## src/rtl/falu_arbiter.sv

```systemverilog
// Round-robin arbiter that shares one falu between NREQ requesters.
// One operation is in flight at a time: grant -> start pulse -> wait for
// completion (or watchdog) -> hold response until the granted requester takes it.
module falu_arbiter #(
    parameter int NREQ    = 2,
    parameter int TIMEOUT = 64
) (
    input  logic                 clk,
    input  logic                 rst,
    input  logic [NREQ-1:0]      req_valid,
    output logic [NREQ-1:0]      req_ready,
    input  logic [32*NREQ-1:0]   req_op_a,
    input  logic [32*NREQ-1:0]   req_op_b,
    input  logic [2*NREQ-1:0]    req_op_code,
    input  logic [NREQ-1:0]      req_mode_fp,
    input  logic [NREQ-1:0]      req_round_mode,
    output logic [NREQ-1:0]      rsp_valid,
    input  logic [NREQ-1:0]      rsp_ready,
    output logic [31:0]          rsp_result,
    output logic [4:0]           rsp_flags,
    output logic                 rsp_timeout,
    output logic                 alu_start,
    output logic [31:0]          alu_op_a,
    output logic [31:0]          alu_op_b,
    output logic [1:0]           alu_op_code,
    output logic                 alu_mode_fp,
    output logic                 alu_round_mode,
    input  logic [31:0]          alu_result,
    input  logic [4:0]           alu_flags,
    input  logic                 alu_valid_out
);

    localparam int PW = (NREQ > 2) ? 2 : 1;
    localparam int WW = $clog2(TIMEOUT);
    localparam logic [WW-1:0] WD_LAST = WW'(TIMEOUT - 1);

    typedef enum logic [1:0] {S_IDLE, S_ISSUE, S_WAIT, S_RESP} state_t;

    state_t            state_q, state_d;
    logic [PW-1:0]     rr_ptr_q, rr_ptr_d;
    logic [PW-1:0]     grant_q, grant_d;
    logic [WW-1:0]     wd_cnt_q, wd_cnt_d;
    logic [NREQ-1:0]   req_ready_q, req_ready_d;
    logic [NREQ-1:0]   rsp_valid_q, rsp_valid_d;
    logic              alu_start_q, alu_start_d;
    logic [31:0]       alu_op_a_q, alu_op_a_d;
    logic [31:0]       alu_op_b_q, alu_op_b_d;
    logic [1:0]        alu_op_code_q, alu_op_code_d;
    logic              alu_mode_fp_q, alu_mode_fp_d;
    logic              alu_round_mode_q, alu_round_mode_d;
    logic [31:0]       rsp_result_q, rsp_result_d;
    logic [4:0]        rsp_flags_q, rsp_flags_d;
    logic              rsp_timeout_q, rsp_timeout_d;

    // Per-requester views of the packed operand buses.
    logic [31:0] op_a_arr [NREQ];
    logic [31:0] op_b_arr [NREQ];
    logic [1:0]  op_code_arr [NREQ];

    for (genvar gi = 0; gi < NREQ; gi++) begin : g_unpack
        assign op_a_arr[gi]    = req_op_a[gi*32 +: 32];
        assign op_b_arr[gi]    = req_op_b[gi*32 +: 32];
        assign op_code_arr[gi] = req_op_code[gi*2 +: 2];
    end

    logic          win_found;
    logic [PW-1:0] win_idx;
    int            cand;

    // Round-robin search starting at rr_ptr; iterating downward lets the
    // candidate closest to the pointer overwrite the others.
    always_comb begin
        win_found = 1'b0;
        win_idx   = '0;
        cand      = 0;
        for (int k = NREQ - 1; k >= 0; k--) begin
            cand = int'(rr_ptr_q) + k;
            if (cand >= NREQ) begin
                cand = cand - NREQ;
            end
            if (req_valid[PW'(cand)]) begin
                win_found = 1'b1;
                win_idx   = PW'(cand);
            end
        end
    end

    // Next-state and registered-output computation for the arbitration FSM.
    always_comb begin
        state_d          = state_q;
        rr_ptr_d         = rr_ptr_q;
        grant_d          = grant_q;
        wd_cnt_d         = wd_cnt_q;
        req_ready_d      = '0;
        rsp_valid_d      = rsp_valid_q;
        alu_start_d      = 1'b0;
        alu_op_a_d       = alu_op_a_q;
        alu_op_b_d       = alu_op_b_q;
        alu_op_code_d    = alu_op_code_q;
        alu_mode_fp_d    = alu_mode_fp_q;
        alu_round_mode_d = alu_round_mode_q;
        rsp_result_d     = rsp_result_q;
        rsp_flags_d      = rsp_flags_q;
        rsp_timeout_d    = rsp_timeout_q;
        case (state_q)
            S_IDLE: begin
                if (win_found) begin
                    req_ready_d      = NREQ'(1) << win_idx;
                    grant_d          = win_idx;
                    alu_op_a_d       = op_a_arr[win_idx];
                    alu_op_b_d       = op_b_arr[win_idx];
                    alu_op_code_d    = op_code_arr[win_idx];
                    alu_mode_fp_d    = req_mode_fp[win_idx];
                    alu_round_mode_d = req_round_mode[win_idx];
                    state_d          = S_ISSUE;
                end
            end
            S_ISSUE: begin
                alu_start_d = 1'b1;
                wd_cnt_d    = '0;
                state_d     = S_WAIT;
            end
            S_WAIT: begin
                wd_cnt_d = wd_cnt_q + WW'(1);
                // Completion takes priority over a coincident watchdog expiry.
                if (alu_valid_out) begin
                    rsp_result_d  = alu_result;
                    rsp_flags_d   = alu_flags;
                    rsp_timeout_d = 1'b0;
                    rsp_valid_d   = NREQ'(1) << grant_q;
                    state_d       = S_RESP;
                end else if (wd_cnt_q == WD_LAST) begin
                    rsp_result_d  = '0;
                    rsp_flags_d   = '0;
                    rsp_timeout_d = 1'b1;
                    rsp_valid_d   = NREQ'(1) << grant_q;
                    state_d       = S_RESP;
                end
            end
            S_RESP: begin
                if (rsp_ready[grant_q]) begin
                    rsp_valid_d = '0;
                    rr_ptr_d    = (grant_q == PW'(NREQ - 1)) ? '0 : grant_q + PW'(1);
                    state_d     = S_IDLE;
                end
            end
            default: state_d = S_IDLE;
        endcase
    end

    // State and output registers; reset abandons any in-flight operation.
    always_ff @(posedge clk or negedge rst) begin
        if (!rst) begin
            state_q          <= S_IDLE;
            rr_ptr_q         <= '0;
            grant_q          <= '0;
            wd_cnt_q         <= '0;
            req_ready_q      <= '0;
            rsp_valid_q      <= '0;
            alu_start_q      <= 1'b0;
            alu_op_a_q       <= '0;
            alu_op_b_q       <= '0;
            alu_op_code_q    <= '0;
            alu_mode_fp_q    <= 1'b0;
            alu_round_mode_q <= 1'b0;
            rsp_result_q     <= '0;
            rsp_flags_q      <= '0;
            rsp_timeout_q    <= 1'b0;
        end else begin
            state_q          <= state_d;
            rr_ptr_q         <= rr_ptr_d;
            grant_q          <= grant_d;
            wd_cnt_q         <= wd_cnt_d;
            req_ready_q      <= req_ready_d;
            rsp_valid_q      <= rsp_valid_d;
            alu_start_q      <= alu_start_d;
            alu_op_a_q       <= alu_op_a_d;
            alu_op_b_q       <= alu_op_b_d;
            alu_op_code_q    <= alu_op_code_d;
            alu_mode_fp_q    <= alu_mode_fp_d;
            alu_round_mode_q <= alu_round_mode_d;
            rsp_result_q     <= rsp_result_d;
            rsp_flags_q      <= rsp_flags_d;
            rsp_timeout_q    <= rsp_timeout_d;
        end
    end

    assign req_ready      = req_ready_q;
    assign rsp_valid      = rsp_valid_q;
    assign rsp_result     = rsp_result_q;
    assign rsp_flags      = rsp_flags_q;
    assign rsp_timeout    = rsp_timeout_q;
    assign alu_start      = alu_start_q;
    assign alu_op_a       = alu_op_a_q;
    assign alu_op_b       = alu_op_b_q;
    assign alu_op_code    = alu_op_code_q;
    assign alu_mode_fp    = alu_mode_fp_q;
    assign alu_round_mode = alu_round_mode_q;

endmodule

```

## config.mk

```make
export PLATFORM = ihp-sg13g2
export DESIGN_NAME = falu_arbiter
export DESIGN_NICKNAME = d
export VERILOG_FILES = /design/src/rtl/falu_arbiter.sv
export SDC_FILE = /design/constraint.sdc
export NUM_CORES = 1
export LEC_CHECK = 0
export BUFFER_PORTS_ARGS = -buffer_cell sg13g2_buf_2
export CORE_MARGIN = 24
export CORE_UTILIZATION = 43
export CTS_BUF_LIST = sg13g2_buf_4 sg13g2_buf_8 sg13g2_buf_16
export CTS_CLUSTER_DIAMETER = 80
export DETAILED_ROUTE_END_ITERATION = 8
export GPL_TIMING_DRIVEN = 0
export PLACE_DENSITY_LB_ADDON = 0.3
export SYNTH_ARGS = -nofsm -noshare
export SYNTH_HDL_FRONTEND = slang
export SYNTH_SLANG_ARGS = --single-unit
export TNS_END_PERCENT = 5
```

## constraint.sdc

```tcl
create_clock -name clk -period 1.05 [get_ports clk]
set_input_delay 0.1575 -clock clk [delete_from_list [all_inputs] [get_ports clk]]
set_output_delay 0.1575 -clock clk [all_outputs]
set_load 0.1 [all_outputs]
```

==> Implementation_results.wiki, run 1 <==
{| class="wikitable"
! Metric !! Value
|-
| Crit path capture || rsp_result[6]$_DFFE_PN0P_
|-
| Fin Clk Skew || 11.76 ps
|-
| Path type of the worst setup path || reg -> reg
|-
| Number of levels the H-tree was split into || 5
|-
| Number of buffers and inverters on the critical path || 5
|-
| Power per cell area || 1719 nW/µm²
|-
| Top-level port count || 291
|-
| Initial antenna violation count || 0
|-
| All-layer global routing usage || 11.32%
|-
| Clock tree root driver cell || buf_8
|-
| Part of the Yosys area used for sequential elements || 56.80%
|-
| Sequential cell area in the final layout || 5931 µm²
|-
| Routed length per instance || 33.42 µm
|-
| Worst EP required || 1290 ps
|-
| Fraction of final layout cells sized beyond drive strength 1 || 39.03%
|-
| Total global routing overflow || 0
|-
| Antenna cells || 0
|-
| Register-to-register setup slack || -160 ps
|-
| Number of nets at the end of the flow || 1264
|-
| Starting Density || 44.38%
|-
| Buffers on Ports || 289
|-
| Final period utilization || 114.9%
|-
| Max_cap viols || 0
|-
| Family with the most delay on the worst path || buffers and inverters
|-
| Area of the multi-input gates || 3582 µm²
|-
| Worst R2R Path Depth || 9
|-
| Tmin final || 1206 ps
|-
| Vertical extent of the die || 203.8 µm
|-
| Max Fanout on Critical Path || 8
|-
| Arrival time of the worst setup path || 1440 ps
|-
| Placement Rows || 40
|-
| Number of vias in the routed layout || 6395
|-
| Longest individual stage delay on the worst path || 180 ps
|-
| Detailed-routing iteration count for the pre-antenna-repair pass || 5
|-
| Kind of capture point of the worst setup path || flip-flop
|-
| Min Hold Slack || 21.46 ps
|-
| Routed length on Metal3 || 14.12 mm
|-
| Synthesized cell area || 10440 µm²
|-
| Latest clock arrival within the worst-skew pair || 370 ps
|-
| Worst path cell trace || buf_8 -> and4_1 -> buf_8 -> nand4_1 -> buf_4 -> buf_8 -> buf_16 -> nand3_1 -> o21ai_1
|-
| Well-tap cell count || 0
|-
| Critical Path Slowest Stage Cell || dfrbpq_1
|-
| Number of logic stages on the critical path including buffering || 9
|-
| Final wirelength || 36.40 mm
|-
| Most frequent cell after synthesis || o21ai_1
|-
| Synthesized instance count || 624
|-
| Count of endpoints failing setup in the final report || 40
|-
| DP Wirelength || 26.23 mm
|-
| Worst Setup Slack, final || -156.1 ps
|-
| Leakage dissipation || 603.8 nW
|-
| Distinct cells, synth || 24
|-
| Reg-to-reg critical path endpoint || rsp_result[6]$_DFFE_PN0P_
|-
| Worst slew margin || 90.09%
|-
| Post-route ant nets || 0
|-
| Source of the worst hold timing path || req_op_b[12]
|-
| Register bit total from synthesis || 121
|-
| Via density || 5.872
|-
| Number of warnings reported in the yosys synthesis log || 1
|-
| Mean cell area of the mapped netlist || 16.73 µm²
|-
| Worst-margin pin slew || 248.6 ps
|-
| CTS clock-pin slew for the worst setup and hold paths || 30 ps
|-
| Clock net sink count || 121
|-
| Hold crit path type || in -> reg
|-
| Final core area utilization || 70.43%
|-
| Metal4 Wirelength || 1.928 mm
|-
| Startpoint of the lowest-slack register-to-register path || wd_cnt_q[1]$_DFFE_PN0P_
|-
| Placer's final routability congestion estimate || 0.6007
|-
| DIE WIDTH || 203.8 µm
|-
| Critical Path Most Common Cell || buf_8
|-
| Via count of the first global-routing pass || 6378
|-
| Total core area || 23510 µm²
|-
| Drc violations || 0
|-
| Maximum number of pins on one net before global-route repair || 17
|-
| Metal2 layer wirelength in the final routing || 20.35 mm
|-
| Setup crit start || wd_cnt_q[1]$_DFFE_PN0P_
|-
| Commonest cells post-synth || 182 x o21ai_1, 121 x dfrbpq_1, 75 x nand2_1
|-
| Status || finished, violations left
|-
| Cell taking the most area after synthesis || dfrbpq_1
|-
| Prevailing post-synth register cell || dfrbpq_1
|-
| Hold Vio Cnt, Final || 0
|-
| Peak VDD IR || 48.66 mV
|-
| Signed area change from the synthesized netlist to the final layout || 58.69%
|-
| Top cell type's share of synthesized area || 56.80%
|-
| CTS tree || done
|-
| Leading cell types by total area after synthesis || dfrbpq_1 57%, o21ai_1 16%, nand2b_1 5.9%, nand2_1 5.2%, nand3_1 4.3%
|-
| Violated checks || max-fanout violations, negative setup slack
|-
| Fillers || 1069
|-
| Overall die area || 41530 µm²
|-
| Starting DRT DRC Count || 460
|-
| Critical path startpoint category || flip-flop
|-
| Setup repair after global routing missed its margin || true
|-
| First-pass GRT wire length || 51.56 mm
|-
| Number of nets in the synthesized netlist || 804
|-
| Number of buffers added by the clock tree synthesis step || 49
|-
| Final-report max-slew violation count || 0
|-
| Achievable frequency || 829.1 MHz
|-
| Maximum buffer depth of the clock tree || 3
|-
| Max-fanout violation count || 1
|}
==> worst reg2reg max path: stages (launching register included) <==
cell and delay [ps]:
dfrbpq_1 180, buf_8 80, and4_1 160, buf_8 80, nand4_1 130, buf_4 140
buf_8 90, buf_16 70, nand3_1 50, o21ai_1 80
==> power breakdown <==
group / internal (mW) / switching (mW)
combinational: 3.10 / 9.32
sequential: 8.98 / 0.672
clock: 4.53 / 1.88
total: 16.6 / 11.9
==> cell usage in the layout, fill, tap and decap left out <==
cell type / instances
dfrbpq_1: 119
buf_16: 22
nand3_1: 50
nand3b_1: 1
buf_4: 20
buf_2: 304
nor2b_2: 2
mux2_1: 1
nand2b_1: 68
and4_1: 1
nor2_1: 5
a22oi_1: 1
a21o_1: 1
inv_2: 1
dfrbpq_2: 2
inv_1: 51
nand4_1: 4
buf_1: 56
nor3_1: 3
o21ai_1: 182
mux2_2: 1
buf_8: 71
dlygate4sd3_1: 39
and2_1: 3
nand2_1: 73
a21oi_1: 5
a221oi_1: 1
nand2_2: 2
==> state kept, by name (all words and copies together), names as in the netlist <==
signal	cells
alu_op_a	32
rsp_flags	5
alu_start	1
wd_cnt_q	6
rsp_timeout	1
req_ready	2
rr_ptr_q	1
rsp_valid	2
grant_q	1
alu_mode_fp	1
alu_op_b	32
alu_round_mode	1
alu_op_code	2
rsp_result	32
state_q	2
==> final cells by class <==
class	instances	area share, %
buffer	52	4.787
clock buffer	49	9.082
clock inverter	7	0.2301
inverter	45	1.490
multi-input combinational	404	21.63
sequential	121	35.81
timing repair buffer	411	26.97
==> per-layer routing <==
| metal | vias to the layer above | track usage, % | part of all wire (%) |
|---|---|---|---|
| Metal1 | 3116 | - | - |
| Metal4 | 0 | 0.2636 | 5.3 |
| Metal2 | 3021 | 30.89 | 56 |
| Metal3 | 258 | 15.81 | 39 |
| Metal5 | - | 0 | 0 |
==> what timing repair did <==
action | CTS | global route
hold buffers | 38 | 1
setup buffers | 17 | 3
endpoints found under the hold margin | 39 | 1
setup endpoints to repair | 112 | 108
pin swaps | 42 | 23
gates resized for setup | 92 | 29
==> cells by family (layout without fill, tap and decap cells) <==
| logic type | Yosys count | in the layout | share of synthesized area (%) |
|---|---|---|---|
| muxes | 2 | 2 | 0.3651 |
| and+or+nand+nor | 212 | 212 | 17.23 |
| buffers and inverters | 99 | 564 | 8.988 |
| DFF | 121 | 121 | 56.80 |
| AOI/OAI and AO/OA | 190 | 190 | 16.62 |
==> metrics by stage <==
step | setup slack (ps) | std cells | setup TNS (ps) | power (mW) | area (µm²)
2_1_floorplan | 36.95 | 624 | 0 | 18.10 | 10440
3_3_place_gp | -871.0 | 913 | -102650 | 20.72 | 13060
3_5_place_dp | -422.6 | 978 | -37180 | 21.10 | 13530
4_1_cts | -84.07 | 1088 | -2818 | 28.11 | 16310
5_1_grt | -235.2 | 1089 | -8854 | 29.42 | 16560
6_report | -156.1 | 1089 | -4561 | 28.47 | 16560
==> worst min-delay path by stage <==
| stage | endpoint | slack [ps] | depth (start not counted) |
|---|---|---|---|
| after floorplan | rsp_timeout$_DFFE_PN0P_ | 240 | 1 |
| after global placement | alu_op_a[26]$_DFFE_PN0P_ | 270 | 2 |
| after detailed placement | alu_op_a[5]$_DFFE_PN0P_ | 270 | 2 |
| after CTS | rsp_result[19]$_DFFE_PN0P_ | -30 | 3 |
| after global routing | alu_op_a[19]$_DFFE_PN0P_ | 3 | 3 |
| final | alu_op_b[12]$_DFFE_PN0P_ | 20 | 3 |
Note: power is estimated with default switching activity, not from simulation.
==> run 2: changes to the inputs <==
--- a/config.mk
+++ b/config.mk
@@ -5,6 +5,7 @@
 export SDC_FILE = /design/constraint.sdc
 export NUM_CORES = 1
 export LEC_CHECK = 0
+export ABC_CLOCK_PERIOD_IN_PS = 1200
 export BUFFER_PORTS_ARGS = -buffer_cell sg13g2_buf_2
 export CORE_MARGIN = 24
 export CORE_UTILIZATION = 43
==> constraint.sdc (replaced) <==
create_clock -name clk -period 1.2 [get_ports clk]
set_input_delay 0.18 -clock clk [delete_from_list [all_inputs] [get_ports clk]]
set_output_delay 0.18 -clock clk [all_outputs]
set_load 0.1 [all_outputs]
==> Implementation_results.wiki, run 2 (same netlist as run 1, synthesis figures left out) <==
{| class="wikitable"
! Metric !! Value
|-
| DIE WIDTH || 203.8 µm (unchanged)
|-
| Power per cell area || 1522 nW/µm² (-11%)
|-
| DP Wirelength || 26.23 mm (unchanged)
|-
| Clock power frac || 22.9% (+0.4 points)
|-
| Fin Clk Skew || 6.560 ps (-5.205 ps)
|-
| Post-route design area || 16100 µm² (-2.8%)
|-
| Maximum buffer depth of the clock tree || 3 (unchanged)
|-
| CTS tree || done
|-
| Top library cells by usage in the layout, fill and taps aside || 310 x buf_2, 182 x o21ai_1, 121 x dfrbpq_1
|-
| Worst Setup Slack, final || -49.80 ps (+106.3 ps)
|-
| Hold Vio Cnt, Final || 0 (unchanged)
|-
| Via count of the first global-routing pass || 6217 (-2.5%)
|-
| Total core area || 23510 µm² (unchanged)
|-
| Portion of total power attributed to sequential cells || 34.4% (+0.5 points)
|-
| Detailed-routing iteration count for the pre-antenna-repair pass || 4 (-1)
|-
| Signed area change from the synthesized netlist to the final layout || 54.29%
|-
| Max Fanout on Critical Path || 8 (unchanged)
|-
| Path type of the worst setup path || reg -> reg
|-
| Number of nets at the end of the flow || 1254 (-0.79%)
|-
| Vertical extent of the die || 203.8 µm (unchanged)
|-
| Achievable frequency || 800.1 MHz (-3.5%)
|-
| Net switching share of the total power || 42.03% (+0.34 points)
|-
| Well-tap cell count || 0 (unchanged)
|-
| Total global routing overflow || 0 (unchanged)
|-
| Worst EP required || 1430 ps (+140 ps)
|-
| Setup repair after global routing missed its margin || true
|-
| Number of vias in the routed layout || 6222 (-2.7%)
|-
| All-layer global routing usage || 10.80% (-0.52 points)
|-
| Kind of capture point of the worst setup path || flip-flop
|-
| CTS clock-pin slew for the worst setup and hold paths || 30 ps (about the same)
|-
| Drc violations || 0 (unchanged)
|-
| Status || finished, violations left
|-
| Hold crit path type || in -> reg
|-
| Final core area utilization || 68.48% (-2.0 points)
|-
| Clock net sink count || 121 (unchanged)
|-
| Min Hold Slack || 42.60 ps (+21.14 ps)
|-
| Via density || 5.766 (-1.8%)
|-
| Max_cap viols || 0 (unchanged)
|-
| Maximum number of pins on one net before global-route repair || 17 (unchanged)
|-
| Tmin final || 1250 ps (+43.73 ps)
|-
| Initial antenna violation count || 0 (unchanged)
|-
| Count of endpoints failing setup in the final report || 2 (-95%)
|-
| First-pass GRT wire length || 49.09 mm (-4.8%)
|-
| Latest clock arrival within the worst-skew pair || 370 ps (about the same)
|-
| Peak VDD IR || 30.92 mV (-36%)
|-
| Leakage dissipation || 610.9 nW (+1.2%)
|-
| Number of buffers added by the clock tree synthesis step || 49 (unchanged)
|-
| Placement Rows || 40 (unchanged)
|-
| Fraction of final layout cells sized beyond drive strength 1 || 38.18% (-0.84 points)
|-
| Max-fanout violation count || 1 (unchanged)
|-
| Arrival time of the worst setup path || 1480 ps (+40 ps)
|-
| Most common cell after layout, fill and taps aside || buf_2
|-
| Total net switching power || 10.30 mW (-13%)
|-
| Internal power of the cells || 14.21 mW (-14%)
|-
| Overall die area || 41530 µm² (unchanged)
|-
| Placer's final routability congestion estimate || 0.6007 (unchanged)
|-
| Number of levels the H-tree was split into || 5 (unchanged)
|-
| Buffers on Ports || 289 (unchanged)
|-
| Starting DRT DRC Count || 392 (-15%)
|-
| Violated checks || max-fanout violations, negative setup slack
|-
| Critical path startpoint category || flip-flop
|-
| Starting Density || 44.38% (unchanged)
|-
| Post-route ant nets || 0 (unchanged)
|-
| Final period utilization || 104.1% (-11 points)
|-
| Top-level port count || 291 (unchanged)
|-
| Final-report max-slew violation count || 0 (unchanged)
|-
| Routed length per instance || 33.11 µm (-0.94%)
|-
| Antenna cells || 0 (unchanged)
|-
| Final wirelength || 35.72 mm (-1.8%)
|-
| Worst-margin pin slew || 257.4 ps (+8.814 ps)
|-
| Area after DPL || 13530 µm² (unchanged)
|-
| Share of power burned in combinational logic || 42.7% (-0.9 points)
|-
| Worst slew margin || 89.74% (-0.35 points)
|-
| Clock tree root driver cell || buf_8
|}
[run 2: cell types whose count changed in the layout (fill, tap and decap cells not counted), sizes merged]
cell         delta
buf             -9
dlygate4sd3     -1
[run 2: worst paths after layout]
path                                          start  slack [ps]                   endpoint  cells past startpoint
max                          state_q[1]$_DFFE_PN0P_         -50  rsp_result[4]$_DFFE_PN0P_                      9
min                                    req_op_b[17]          40   alu_op_b[17]$_DFFE_PN0P_                      3
max reg2reg                  state_q[1]$_DFFE_PN0P_         -50  rsp_result[4]$_DFFE_PN0P_                      9
min reg2reg                alu_op_a[16]$_DFFE_PN0P_         280   alu_op_a[16]$_DFFE_PN0P_                      2
max in group asynchronous                       rst         250   alu_op_b[27]$_DFFE_PN0P_                      5
min in group asynchronous                       rst         350   alu_op_a[20]$_DFFE_PN0P_                      3
[run 2: final cells by class]
class                   count  area [µm²]
plain buffers              54       709.4
clock buffers              49        1504
clock inverters             7       38.10
fillers                  1144        7412
inverters                  45       246.8
multi-input cells         404        3582
flip-flops and latches    121        5928
repair buffers            399        4095
[run 2: metal layers]
| layer | wire length, µm | global-route usage, % | up-vias | part of all wire (%) |
|---|---|---|---|---|
| Metal1 | - | - | 3097 | - |
| Metal2 | 20420 | 29.15 | 2941 | 57 |
| Metal3 | 13910 | 15.32 | 184 | 39 |
| Metal4 | 1386 | 0.2953 | 0 | 3.9 |
| Metal5 | 0 | 0 | - | 0 |
[run 2: stage by stage]
stage	TNS, ps	std cells	setup WS, ps	power, mW
floorplan	0	624	186.9	15.84
global route	-622.5	1079	-77.26	25.32
CTS	0	1073	0.1060	24.23
global placement	-84620	913	-743.5	18.13
detailed placement	-18650	978	-272.6	18.46
finish	-84.73	1079	-49.80	24.51
[run 2: critical path: stages, from the launching register on]
cell	delay (ps)
dfrbpq_1	190
buf_8	80
nor2b_2	140
buf_2	110
nand4_1	120
buf_4	130
buf_8	90
buf_16	70
nand3_1	70
o21ai_1	100
[run 2: repair_timing]
item / in CTS / in global routing
endpoints found under the hold margin: 37 / 1
pin swaps: 0 / 15
hold buffers: 37 / 1
setup endpoints to repair: 103 / 83
gates resized for setup: 41 / 27
setup buffers: 2 / 5
[run 2: power by group through the flow]
stage                     sequential, mW  clock, mW  combinational, mW
after detailed placement            8.40          0               10.1
final                               8.43       5.61               10.5
after floorplan                     13.7          0               2.15
after global placement              8.37          0               9.76
after global routing                8.54       5.82               11.0
after CTS                           8.38       5.58               10.3
==> run 3: changes to the inputs <==
--- a/config.mk
+++ b/config.mk
@@ -6,12 +6,11 @@
 export NUM_CORES = 1
 export LEC_CHECK = 0
 export ABC_CLOCK_PERIOD_IN_PS = 1200
-export BUFFER_PORTS_ARGS = -buffer_cell sg13g2_buf_2
 export CORE_MARGIN = 24
 export CORE_UTILIZATION = 43
 export CTS_BUF_LIST = sg13g2_buf_4 sg13g2_buf_8 sg13g2_buf_16
-export CTS_CLUSTER_DIAMETER = 80
 export DETAILED_ROUTE_END_ITERATION = 8
+export DONT_BUFFER_PORTS = 1
 export GPL_TIMING_DRIVEN = 0
 export PLACE_DENSITY_LB_ADDON = 0.3
 export SYNTH_ARGS = -nofsm -noshare
==> Implementation_results.wiki, run 3 (same netlist as run 1, synthesis figures left out) <==
{| class="wikitable"
! Metric !! Value
|-
| Status || finished, violations left
|-
| Violated checks || negative hold slack, max-fanout violations
|-
| First-pass GRT wire length || 47.18 mm (-3.9%)
|-
| Worst EP required || 1440 ps (about the same)
|-
| Count of endpoints failing setup in the final report || 0 (-2)
|-
| Placer's final routability congestion estimate || 0.6390 (+6.4%)
|-
| CTS clock-pin slew for the worst setup and hold paths || 20 ps (about the same)
|-
| Starting Density || 44.38% (unchanged)
|-
| Initial antenna violation count || 0 (unchanged)
|-
| Path type of the worst setup path || reg -> reg
|-
| Number of nets at the end of the flow || 1030 (-18%)
|-
| Fin Clk Skew || 7.261 ps (+0.7008 ps)
|-
| Worst slew margin || 80.74% (-9.0 points)
|-
| Via density || 6.671 (+16%)
|-
| Max_cap viols || 0 (unchanged)
|-
| Buffers on Ports || 0 (-100%)
|-
| Placement Rows || 40 (unchanged)
|-
| Critical path startpoint category || flip-flop
|-
| Top-level port count || 291 (unchanged)
|-
| Fraction of final layout cells sized beyond drive strength 1 || 14.74% (-23 points)
|-
| Number of vias in the routed layout || 5704 (-8.3%)
|-
| Number of levels the H-tree was split into || 5 (unchanged)
|-
| Setup repair after global routing missed its margin || true
|-
| Hold crit path type || in -> async
|-
| Peak VDD IR || 22.92 mV (-26%)
|-
| Clock tree root driver cell || buf_8
|-
| Metal4 Wirelength || 1.970 mm (+42%)
|-
| Signed area change from the synthesized netlist to the final layout || 41.48%
|-
| Routed length on Metal3 || 13.13 mm (-5.6%)
|-
| Most common cell after layout, fill and taps aside || o21ai_1
|-
| Detailed-routing iteration count for the pre-antenna-repair pass || 4 (unchanged)
|-
| Power per cell area || 1586 nW/µm² (+4.2%)
|-
| Post-route ant nets || 0 (unchanged)
|-
| DIE WIDTH || 203.8 µm (unchanged)
|-
| Final period utilization || 95.30% (-8.9 points)
|-
| Count of placed standard cells including taps || 663 (-32%)
|-
| Tmin final || 1144 ps (-106.2 ps)
|-
| DP Wirelength || 23.02 mm (-12%)
|-
| Non-filler cells, final || 855 (-21%)
|-
| Latest clock arrival within the worst-skew pair || 370 ps (about the same)
|-
| Max-fanout violation count || 1 (unchanged)
|-
| Well-tap cell count || 0 (unchanged)
|-
| Kind of capture point of the worst setup path || flip-flop
|-
| Accumulated negative setup slack || 0 ps (+84.73 ps)
|-
| Hold Vio Cnt, Final || 94 (+94)
|-
| Total core area || 23510 µm² (unchanged)
|-
| Min Hold Slack || -61.61 ps (-104.2 ps)
|-
| Arrival time of the worst setup path || 1390 ps (-90 ps)
|-
| Sequential cell area in the final layout || 5933 µm² (about the same)
|-
| Number of buffers added by the clock tree synthesis step || 49 (unchanged)
|-
| Antenna cells || 0 (unchanged)
|-
| Overall die area || 41530 µm² (unchanged)
|-
| Drc violations || 0 (unchanged)
|-
| Top library cells by usage in the layout, fill and taps aside || 182 x o21ai_1, 124 x dlygate4sd3_1, 118 x dfrbpq_1
|-
| All-layer global routing usage || 10.47% (-0.33 points)
|-
| Metal2 layer wirelength in the final routing || 18.86 mm (-7.6%)
|-
| Total global routing overflow || 0 (unchanged)
|-
| Leakage dissipation || 711.4 nW (+16%)
|-
| Max Fanout on Critical Path || 8 (unchanged)
|-
| Area of the multi-input gates || 3578 µm² (-0.10%)
|-
| Clock net sink count || 121 (unchanged)
|-
| Fillers || 1064 (-7.0%)
|-
| Achievable frequency || 874.4 MHz (+9.3%)
|-
| Routed length per instance || 39.77 µm (+20%)
|-
| Maximum number of pins on one net before global-route repair || 112 (+95)
|-
| Via count of the first global-routing pass || 5393 (-13%)
|-
| Starting DRT DRC Count || 405 (+3.3%)
|-
| Final core area utilization || 62.79% (-5.7 points)
|-
| Vertical extent of the die || 203.8 µm (unchanged)
|-
| CTS tree || done
|-
| Maximum buffer depth of the clock tree || 3 (unchanged)
|-
| Final-report max-slew violation count || 0 (unchanged)
|-
| Final wirelength || 34.00 mm (-4.8%)
|-
| Worst-margin pin slew || 482.8 ps (+225.4 ps)
|}
run 3: cell count changes in the layout (fill, tap and decap cells not counted), sizes merged:
cell / change
dlygate4sd3: +86
buf: -310
run 3: worst paths after layout:
check	start	end	slack, ps	cells after the start
setup / recovery	wd_cnt_q[1]$_DFFE_PN0P_	rsp_result[7]$_DFFE_PN0P_	60	9
hold / removal	rst	alu_op_a[10]$_DFFE_PN0P_	-60	0
setup reg to reg	wd_cnt_q[1]$_DFFE_PN0P_	rsp_result[7]$_DFFE_PN0P_	60	9
hold reg to reg	wd_cnt_q[2]$_DFFE_PN0P_	wd_cnt_q[2]$_DFFE_PN0P_	330	2
max in group asynchronous	rst	alu_op_b[18]$_DFFE_PN0P_	680	1
min in group clk	req_op_a[25]	alu_op_a[25]$_DFFE_PN0P_	0	2
run 3: worst max-delay path, cell delays in order, from the launching register on:
cell	delay, ps
dfrbpq_1	180
buf_8	80
and4_1	150
buf_8	90
nand4_1	90
buf_4	130
buf_8	80
buf_4	90
nand3_1	70
o21ai_1	70
run 3: cell type report:
type | instances | area share [%]
Sequential cell | 121 | 40.18
Multi-Input combinational cell | 404 | 24.23
Timing Repair Buffer | 176 | 18.36
Clock buffer | 49 | 10.19
Buffer | 53 | 5.112
Inverter | 45 | 1.671
Clock inverter | 7 | 0.2580
run 3: what timing repair did:
action,in CTS,in global routing
setup buffers,1,7
gates resized for setup,36,43
setup endpoints to repair,102,90
pin swaps,1,9
hold buffers,121,3
hold endpoints to repair,103,3
run 3: power breakdown:
| part | internal (mW) | total [mW] | switching (mW) |
|---|---|---|---|
| Sequential | 7.87 | 14.2 | 6.34 |
| Combinational | 1.65 | 3.65 | 2.00 |
| Clock | 3.96 | 5.56 | 1.59 |
| Total | 13.5 | 23.4 | 9.94 |
run 3: per-layer routing:
metal	vias to the layer above	part of all wire (%)	track usage [%]
Metal1	2639	-	-
Metal2	2803	55	28.40
Metal5	-	0.11	0
Metal4	2	5.8	0.4429
Metal3	260	39	14.60
run 3: through the flow:
| stage | setup WS, ps | total power, mW | instance area, µm² |
|---|---|---|---|
| after floorplan | 186.9 | 15.84 | 10440 |
| after global placement | 66.24 | 16.85 | 10440 |
| after detailed placement | -312.4 | 17.18 | 10720 |
| after CTS | -14.32 | 23.10 | 14360 |
| after global routing | -9.382 | 24.22 | 14770 |
| final | 56.41 | 23.42 | 14770 |
